`src/rtl/pipeline_hazard_ctrl_pkg.sv`:
```
// Shared encodings for the pipeline hazard controller and its forwarding unit.
// Holds the result-select and forward-select codes, the FSM states and the forwarding priority rule.
package pipeline_ctrl_pkg;

  typedef enum logic [1:0] {
    RES_ALU = 2'b00,
    RES_MEM = 2'b01,
    RES_PC4 = 2'b10
  } result_src_e;

  typedef enum logic [1:0] {
    FWD_RF  = 2'b00,
    FWD_WB  = 2'b01,
    FWD_MEM = 2'b10
  } fwd_sel_e;

  typedef enum logic {
    RUN  = 1'b0,
    WAIT = 1'b1
  } ctrl_state_e;

  localparam logic [4:0] REG_ZERO = 5'd0;

  // The Memory stage holds the younger value, so it wins over Writeback.
  function automatic fwd_sel_e fwd_select(input logic [4:0] rs,
                                          input logic [4:0] rd_m,
                                          input logic       reg_write_m,
                                          input logic [4:0] rd_w,
                                          input logic       reg_write_w);
    if (reg_write_m && (rd_m != REG_ZERO) && (rd_m == rs)) return FWD_MEM;
    if (reg_write_w && (rd_w != REG_ZERO) && (rd_w == rs)) return FWD_WB;
    return FWD_RF;
  endfunction

endpackage

```
`src/rtl/pipeline_hazard_ctrl_fwd.sv`:
```
// Combinational operand forwarding and load-use detection for the Execute stage.
module hazard_forward_unit
  import pipeline_ctrl_pkg::*;
(
  input  logic [4:0] Rs1D,
  input  logic [4:0] Rs2D,
  input  logic [4:0] Rs1E,
  input  logic [4:0] Rs2E,
  input  logic [4:0] RdE,
  input  logic [1:0] ResultSrcE,
  input  logic [4:0] RdM,
  input  logic [4:0] RdW,
  input  logic       RegWriteM,
  input  logic       RegWriteW,
  output logic [1:0] ForwardAE,
  output logic [1:0] ForwardBE,
  output logic       lw_stall
);

  assign ForwardAE = fwd_select(Rs1E, RdM, RegWriteM, RdW, RegWriteW);
  assign ForwardBE = fwd_select(Rs2E, RdM, RegWriteM, RdW, RegWriteW);

  // A load in Execute cannot forward in time to an instruction in Decode that reads it.
  assign lw_stall = (ResultSrcE == RES_MEM) && (RdE != REG_ZERO) &&
                    ((RdE == Rs1D) || (RdE == Rs2D));

endmodule

```
`src/rtl/pipeline_hazard_ctrl.sv`:
```
// Stall/flush driver for the 5-stage core: forwarding, load-use stalls, branch flushes,
// data-memory wait freeze with a watchdog, and stall/flush performance counters.
module pipeline_hazard_ctrl
  import pipeline_ctrl_pkg::*;
#(
  parameter int unsigned MEM_TIMEOUT = 16
) (
  input  logic        clk,
  input  logic        rst,
  input  logic [4:0]  Rs1D,
  input  logic [4:0]  Rs2D,
  input  logic [4:0]  Rs1E,
  input  logic [4:0]  Rs2E,
  input  logic [4:0]  RdE,
  input  logic [1:0]  ResultSrcE,
  input  logic        PCSrcE,
  input  logic [4:0]  RdM,
  input  logic [4:0]  RdW,
  input  logic        RegWriteM,
  input  logic        RegWriteW,
  input  logic        MemAccessM,
  input  logic        DMemReadyM,
  output logic [1:0]  ForwardAE,
  output logic [1:0]  ForwardBE,
  output logic        StallF,
  output logic        StallD,
  output logic        StallE,
  output logic        StallM,
  output logic        FlushD,
  output logic        FlushE,
  output logic        FlushW,
  output logic        MemTimeoutM,
  output logic [31:0] StallCycles,
  output logic [31:0] FlushCount
);

  localparam logic [7:0] TIMEOUT_LAST = 8'(MEM_TIMEOUT - 1);

  logic [1:0]  fwd_a;
  logic [1:0]  fwd_b;
  logic        lw_stall;
  logic        mem_stall;
  logic        timeout_hit;
  ctrl_state_e state;
  logic [7:0]  wait_cnt;

  hazard_forward_unit u_fwd (
    .Rs1D       (Rs1D),
    .Rs2D       (Rs2D),
    .Rs1E       (Rs1E),
    .Rs2E       (Rs2E),
    .RdE        (RdE),
    .ResultSrcE (ResultSrcE),
    .RdM        (RdM),
    .RdW        (RdW),
    .RegWriteM  (RegWriteM),
    .RegWriteW  (RegWriteW),
    .ForwardAE  (fwd_a),
    .ForwardBE  (fwd_b),
    .lw_stall   (lw_stall)
  );

  assign timeout_hit = (state == WAIT) && (wait_cnt == TIMEOUT_LAST);
  assign mem_stall   = MemAccessM && !DMemReadyM && !timeout_hit;

  // A held Execute keeps PCSrcE asserted, so suppressing flushes here only defers them.
  always_comb begin
    ForwardAE = 2'b00;
    ForwardBE = 2'b00;
    StallF    = 1'b0;
    StallD    = 1'b0;
    StallE    = 1'b0;
    StallM    = 1'b0;
    FlushD    = 1'b0;
    FlushE    = 1'b0;
    FlushW    = 1'b0;
    if (!rst) begin
      ForwardAE = fwd_a;
      ForwardBE = fwd_b;
      StallF    = lw_stall || mem_stall;
      StallD    = lw_stall || mem_stall;
      StallE    = mem_stall;
      StallM    = mem_stall;
      FlushD    = PCSrcE && !mem_stall;
      FlushE    = (lw_stall || PCSrcE) && !mem_stall;
      FlushW    = mem_stall;
    end
  end

  // wait_cnt counts stalled cycles of the current access, including the one spent entering WAIT.
  always_ff @(posedge clk or posedge rst) begin
    if (rst) begin
      state       <= RUN;
      wait_cnt    <= 8'd0;
      MemTimeoutM <= 1'b0;
    end else begin
      MemTimeoutM <= timeout_hit && !DMemReadyM;
      case (state)
        RUN: begin
          if (mem_stall) begin
            state    <= WAIT;
            wait_cnt <= 8'd1;
          end else begin
            wait_cnt <= 8'd0;
          end
        end
        WAIT: begin
          if (DMemReadyM || timeout_hit) begin
            state    <= RUN;
            wait_cnt <= 8'd0;
          end else begin
            wait_cnt <= wait_cnt + 8'd1;
          end
        end
        default: begin
          state    <= RUN;
          wait_cnt <= 8'd0;
        end
      endcase
    end
  end

  always_ff @(posedge clk or posedge rst) begin
    if (rst) begin
      StallCycles <= 32'd0;
      FlushCount  <= 32'd0;
    end else begin
      if (StallF) StallCycles <= StallCycles + 32'd1;
      if (FlushD) FlushCount  <= FlushCount + 32'd1;
    end
  end

endmodule

```
`config.mk`:
```
export PLATFORM = ihp-sg13g2
export DESIGN_NAME = pipeline_hazard_ctrl
export DESIGN_NICKNAME = d
export VERILOG_FILES = /design/src/rtl/pipeline_hazard_ctrl_pkg.sv /design/src/rtl/pipeline_hazard_ctrl_fwd.sv /design/src/rtl/pipeline_hazard_ctrl.sv
export SDC_FILE = /design/constraint.sdc
export NUM_CORES = 1
export LEC_CHECK = 0
export ABC_AREA = 1
export BUFFER_PORTS_ARGS = -buffer_cell sg13g2_buf_2
export CAP_MARGIN = 0
export CELL_PAD_IN_SITES_DETAIL_PLACEMENT = 1
export CELL_PAD_IN_SITES_GLOBAL_PLACEMENT = 2
export CORE_MARGIN = 30
export CORE_UTILIZATION = 30
export CTS_CLUSTER_SIZE = 8
export DETAILED_ROUTE_END_ITERATION = 10
export PLACE_DENSITY_LB_ADDON = 0.2
export SYNTH_ARGS = -nofsm -noshare
export SYNTH_HDL_FRONTEND = slang
export SYNTH_HIERARCHICAL = 1
export SYNTH_SLANG_ARGS = --single-unit
export TNS_END_PERCENT = 5
```
`constraint.sdc`:
```
create_clock -name clk -period 3.1 [get_ports clk]
set_input_delay 0.31 -clock clk [delete_from_list [all_inputs] [get_ports clk]]
set_output_delay 0.31 -clock clk [all_outputs]
set_load 0.02 [all_outputs]
```
==> results of run 1 <==
## final cells by class
type                       count  area share
inverter                      48      0.0302
multi-input combinational    280       0.331
sequential                    74       0.414
clock inverter                 6     0.00373
timing repair buffer         134       0.136
clock buffer                  17      0.0856
## registers in the layout, indices dropped and copies added (netlist names)
register,flops
FlushCount,32
StallCycles,32
wait_cnt,8
MemTimeoutM,1
state,1
## per-layer routing
layer / up-vias / global-route usage / share of wire
Metal2: 1342 / 0.117 / 0.54
Metal5: - / 0 / 0
Metal1: 1669 / - / -
Metal3: 8 / 0.0845 / 0.46
Metal4: 0 / 0 / 0.0013
## power by group through the flow
stage	logic [mW]	clock network (mW)	registers (mW)
after floorplan	0.112	0	1.48
after global placement	0.277	0	1.44
after detailed placement	0.280	0	1.44
after CTS	0.280	1.13	1.43
after global routing	0.301	1.16	1.44
final	0.271	1.10	1.43
## metrics by stage
step / instances / utilization / worst slack [ns]
floorplan: 407 / - / 0.0934
global placement: 536 / 0.360 / 0.902
detailed placement: 536 / 0.360 / 0.745
CTS: 559 / 0.395 / 0.920
global route: 559 / 0.395 / 0.702
finish: 559 / 0.395 / 0.984
## kinds of logic (layout without fill, tap and decap cells)
kind of cell / after synthesis / after routing
AND/OR/NAND/NOR: 189 / 189
XOR/XNOR: 71 / 71
AO/OA/AOI/OAI: 20 / 20
flip-flops: 74 / 74
buffers and inverters: 53 / 205
## Yosys cell counts
cell and count:
a21oi_1 15, a22oi_1 1, and2_1 2, and3_1 3, buf_1 5, dfrbpq_1 74, inv_1 46, inv_2 2
nand2_1 33, nand2_2 4, nand2b_1 8, nand3_1 24, nand4_1 13, nor2_1 43, nor2_2 3, nor2b_1 26
nor3_1 21, nor3_2 8, nor4_1 1, o21ai_1 4, xnor2_1 53, xor2_1 18
## final timing paths
check                               from             end  slack (ns)  cells after the start
max                          wait_cnt[0]          FlushD        0.98                     11
min                           DMemReadyM     MemTimeoutM        0.16                      2
max reg2reg                FlushCount[0]  FlushCount[31]        1.04                     10
min reg2reg                FlushCount[3]   FlushCount[3]        0.29                      1
max in group asynchronous            rst  FlushCount[30]        1.78                      6
min in group asynchronous            rst     wait_cnt[0]        0.33                      2
==> run metrics, run 1 <==
status=finished with violations; failing checks=fanout limit; Core Box Area=0.0221 mm^2; num rows=39; post-synthesis sequential area ratio=0.531; Worst Hold Slack=0.165 ns; Sequential Area=0.00363 mm^2; worst path arrival time=1.81 ns; Mapped Avg Cell Area=16.8 um^2; FILL cells=1563; crit-path leading delay family=buffers and inverters; Synth area leader=dfrbpq_1; CTS tree=done; Final Setup Violations=0; Unique masters post-synth=22; kind of critical path=flip-flop to output pin; post-cts sizing count=0; slowest stage cell, crit path=nand3_1; Pleak=840 nW; Flop pwr share=0.511; routed length per placed instance=29.2 um; share of post-route cells with drive strength above 1=0.274; complex-gate fraction of the synthesized area=0.0268; routed wl Metal3=7.54 mm; Switch Pwr=0.529 mW; Setup TNS Final=0 ns; die height=211 um; n_diodes=0; crit path time final=2.12 ns; DR DRC count=0; Overflow after GRT=0; clock root cell=buf_8; First-pass DRT Iterations=4; Setup Buffers After CTS=0; Synth area leaders=dfrbpq_1 (53%), xnor2_1 (11%), nor2_1 (4.6%), xor2_1 (3.8%), inv_1 (3.7%); H-tree Lvls=4; CP Capture Type=output pin; total power draw=2.80 mW; Sw Share=0.189; Worst Path Required=2.79 ns; Routed Antenna Nets=0; post-synthesis mux area share=0; post-synthesis cell count=407; Iteration-0 DRC Markers=129; max cap viols=0; nets=599; yosys warns=4; max-fanout violation count=1; Total Die Area=0.0444 mm^2; initial antenna violation count=0; xor/xnor share of the synthesized area=0.151; commonest non-fill, non-tap cell in the layout=buf_2; Min-Delay Path Class=input port to flip-flop; GRT Resource Usage Total=0.0496; Critical Path Fanout Max=6; DP Area=0.00798 mm^2; maximum root-to-sink buffer count=2; worst clock skew=0.0110 ns; CTS Sinks=74; Critical path buffers and inverters=5; largest family of logic cells by synthesized area=simple AND/OR/NAND/NOR gates; post-synthesis cell area=0.00682 mm^2; PD cells=320 mW/mm^2; multi-input logic area=0.00290 mm^2; net count after synthesis=451; I/O Pins=120; Starting Density=0.308; worst slew pin tran=0.318 ns; Clk pwr share=0.393; largest net degree at the start of global routing=17; Worst setup SP type=flip-flop; Simple-Gate Fraction of Synth Area=0.247; CTS buffer count=17; period utilization=0.682; number of global-route vias before repair=3446; Metal2 WL=8.74 mm; crit path cell chain=nand2_2, nor3_2, nand2_2, nand2_1, nor2b_1, inv_1, nand3_1, buf_1, inv_1, buf_1, buf_2; Yosys top cell area share=0.531; most frequent cells in the layout=buf_2 (119), dfrbpq_1 (74), xnor2_1 (53); hold bufs inserted after CTS=0; final wirelength=16.3 mm; via count=3019; Slew HR=0.873; first-pass GRT wire length=24.8 mm; internal cell power=2.27 mW; die width=211 um; fin. max-slew vios=0; Final Instance Area=0.00876 mm^2; CP peak stage delay=0.22 ns; clock latency at the later pin of the worst-skew pair=0.29 ns; port bufs=119; Fin. Hold Viols=0; Final GP Congestion=0.547; unrepaired setup endpoints after global routing=no; register bit total from synthesis=74; Metal4 routed WL=21 um; Vias per Instance=5.40; combinational power share=0.097; n_taps=0; f_max=473 MHz; DP HPWL=13.6 mm; Reg clk slew, reported paths=0.03 ns; area grow syn2layout=28.3%; worst vdd ir=4.20 mV
Power figures use the tool's default switching activity.
==> run 2: changes to the inputs <==
--- a/config.mk
+++ b/config.mk
@@ -11,7 +11,7 @@
 export CELL_PAD_IN_SITES_DETAIL_PLACEMENT = 1
 export CELL_PAD_IN_SITES_GLOBAL_PLACEMENT = 2
 export CORE_MARGIN = 30
-export CORE_UTILIZATION = 30
+export CORE_UTILIZATION = 34
 export CTS_CLUSTER_SIZE = 8
 export DETAILED_ROUTE_END_ITERATION = 10
 export PLACE_DENSITY_LB_ADDON = 0.2
==> constraint.sdc (replaced) <==
create_clock -name clk -period 2.01 [get_ports clk]
set_input_delay 0.201 -clock clk [delete_from_list [all_inputs] [get_ports clk]]
set_output_delay 0.201 -clock clk [all_outputs]
set_load 0.02 [all_outputs]
==> run metrics, run 2 (synthesized netlist as in run 1, its figures left out) <==
status=finished with violations; failing checks=fanout limit; share of post-route cells with drive strength above 1=0.289 (+0.0150); DR DRC count=0 (unchanged); unrepaired setup endpoints after global routing=yes; area grow syn2layout=31.0%; first-pass GRT wire length=25.1 mm (+1.2%); CTS Sinks=74 (unchanged); n_diodes=0 (unchanged); worst path arrival time=1.64 ns (-0.17 ns); GRT Resource Usage Total=0.0546 (+0.00503); commonest non-fill, non-tap cell in the layout=buf_2; Worst setup SP type=flip-flop; Largest regs=FlushCount x32, StallCycles x32, wait_cnt x8; Setup TNS Final=0 ns (unchanged); number of global-route vias before repair=3492 (+1.3%); final wirelength=16.4 mm (+0.80%); CTS buffer count=17 (unchanged); H-tree Lvls=4 (unchanged); DP HPWL=13.6 mm (about the same); PD cells=485 mW/mm^2 (+52%); max cap viols=0 (unchanged); Min-Delay Path Class=input port to flip-flop; n_taps=0 (unchanged); Routed Antenna Nets=0 (unchanged); f_max=544 MHz; Fin. Hold Viols=0 (unchanged); Starting Density=0.346 (+0.0376); initial antenna violation count=0 (unchanged); worst slew pin tran=0.241 ns (-0.0773 ns); CP peak stage delay=0.21 ns (about the same); CP Capture Type=output pin; I/O Pins=120 (unchanged); CTS tree=done; crit path cell chain=nand2_2, nor3_2, nand2_2, nand2_1, nor2b_1, inv_1, nand3_1, buf_2, inv_2, buf_1, buf_2; worst clock skew=0.0121 ns (+0.00112 ns); port bufs=119 (unchanged); Vias per Instance=5.41 (+0.21%); Pleak=678 nW (-19%); crit path time final=1.84 ns; Total Die Area=0.0407 mm^2 (-8.5%); kind of critical path=flip-flop to output pin; via count=3112 (+3.1%); Core Box Area=0.0197 mm^2 (-11%); slowest stage cell, crit path=dfrbpq_1; die width=202 um (-4.3%); max-fanout violation count=1 (unchanged); Final Setup Violations=0 (unchanged); nets=615 (+2.7%); largest net degree at the start of global routing=17 (unchanged); Worst Path Required=1.81 ns (-0.98 ns); clock latency at the later pin of the worst-skew pair=0.29 ns (about the same); Final Instance Area=0.00894 mm^2 (+2.1%); maximum root-to-sink buffer count=2 (unchanged); clock root cell=buf_8; fin. max-slew vios=0 (unchanged); num rows=37 (-5.1%); period utilization=0.914; DP Area=0.00803 mm^2 (+0.73%); worst vdd ir=7.74 mV (+84%); Critical Path Fanout Max=7 (+1); most frequent cells in the layout=buf_2 (122), dfrbpq_1 (74), xnor2_1 (53); Iteration-0 DRC Markers=105 (-19%); Slew HR=0.904 (+0.0308); die height=202 um (-4.3%); FILL cells=1366 (-13%); Final GP Congestion=0.556 (+1.6%); routed length per placed instance=28.6 um (-2.0%); hold bufs inserted after CTS=0 (unchanged); Reg clk slew, reported paths=0.03 ns (about the same); Overflow after GRT=0 (unchanged); First-pass DRT Iterations=4 (unchanged)
==> run 2: cell count changes in the layout (fill, tap and decap cells not counted), sizes merged <==
cell	change
buf	+16
==> run 2: layer usage <==
metal | wire length, um | vias to the layer above | global-route usage
Metal5 | 0 | - | 0
Metal4 | 167 | 0 | 0.00170
Metal3 | 7410 | 17 | 0.0889
Metal2 | 8860 | 1398 | 0.133
Metal1 | - | 1697 | -
==> run 2: timing repair <==
| action | 4_1_cts | 5_1_grt |
|---|---|---|
| gates resized for setup | 1 | 10 |
| pin swaps | 0 | 8 |
| setup buffers | 0 | 9 |
| cloned | 0 | 0 |
| endpoints found under the setup margin | 2 | 11 |
==> run 2: power by group <==
group          switching, mW  total (mW)  internal (mW)
sequential            0.0869        2.21           2.13
clock                  0.504        1.70           1.20
combinational          0.239       0.422          0.183
total                  0.830        4.34           3.51
==> run 2: critical path: cells and delay by family (launching register included) <==
family,cells,cell delay [ns]
simple gates,6,0.58
buf+inv,5,0.57
flops,1,0.21
==> run 2: metrics by stage <==
stage          hold slack [ns]   util  power, mW  cells  worst slack, ns
2_1_floorplan            0.257      -       2.45    407           0.0788
3_3_place_gp             0.283  0.407       2.65    543           0.0930
3_5_place_dp             0.290  0.407       2.66    543          0.00554
4_1_cts                 0.0244  0.447       4.38    566           0.0324
5_1_grt                0.00840  0.453       4.48    575          -0.0465
6_report                0.0320  0.453       4.34    575            0.172
==> run 2: area by class of cell <==
class                      instances  area, um^2  area share
inverter                          48         272      0.0305
clock buffer                      17         749      0.0838
timing repair buffer             150        1310       0.147
sequential                        74        3630       0.406
clock inverter                     6        32.7     0.00365
multi-input combinational        280        2950       0.330
==> run 2: path summary, 6_finish.rpt <==
kind	end	depth (start not counted)	startpoint	slack, ns
setup / recovery	FlushD	11	wait_cnt[0]	0.17
hold / removal	MemTimeoutM	2	DMemReadyM	0.03
setup reg to reg	FlushCount[31]	10	FlushCount[2]	0.17
hold reg to reg	StallCycles[16]	1	StallCycles[16]	0.29
max in group asynchronous	StallCycles[30]	6	rst	0.88
min in group asynchronous	wait_cnt[7]	2	rst	0.18
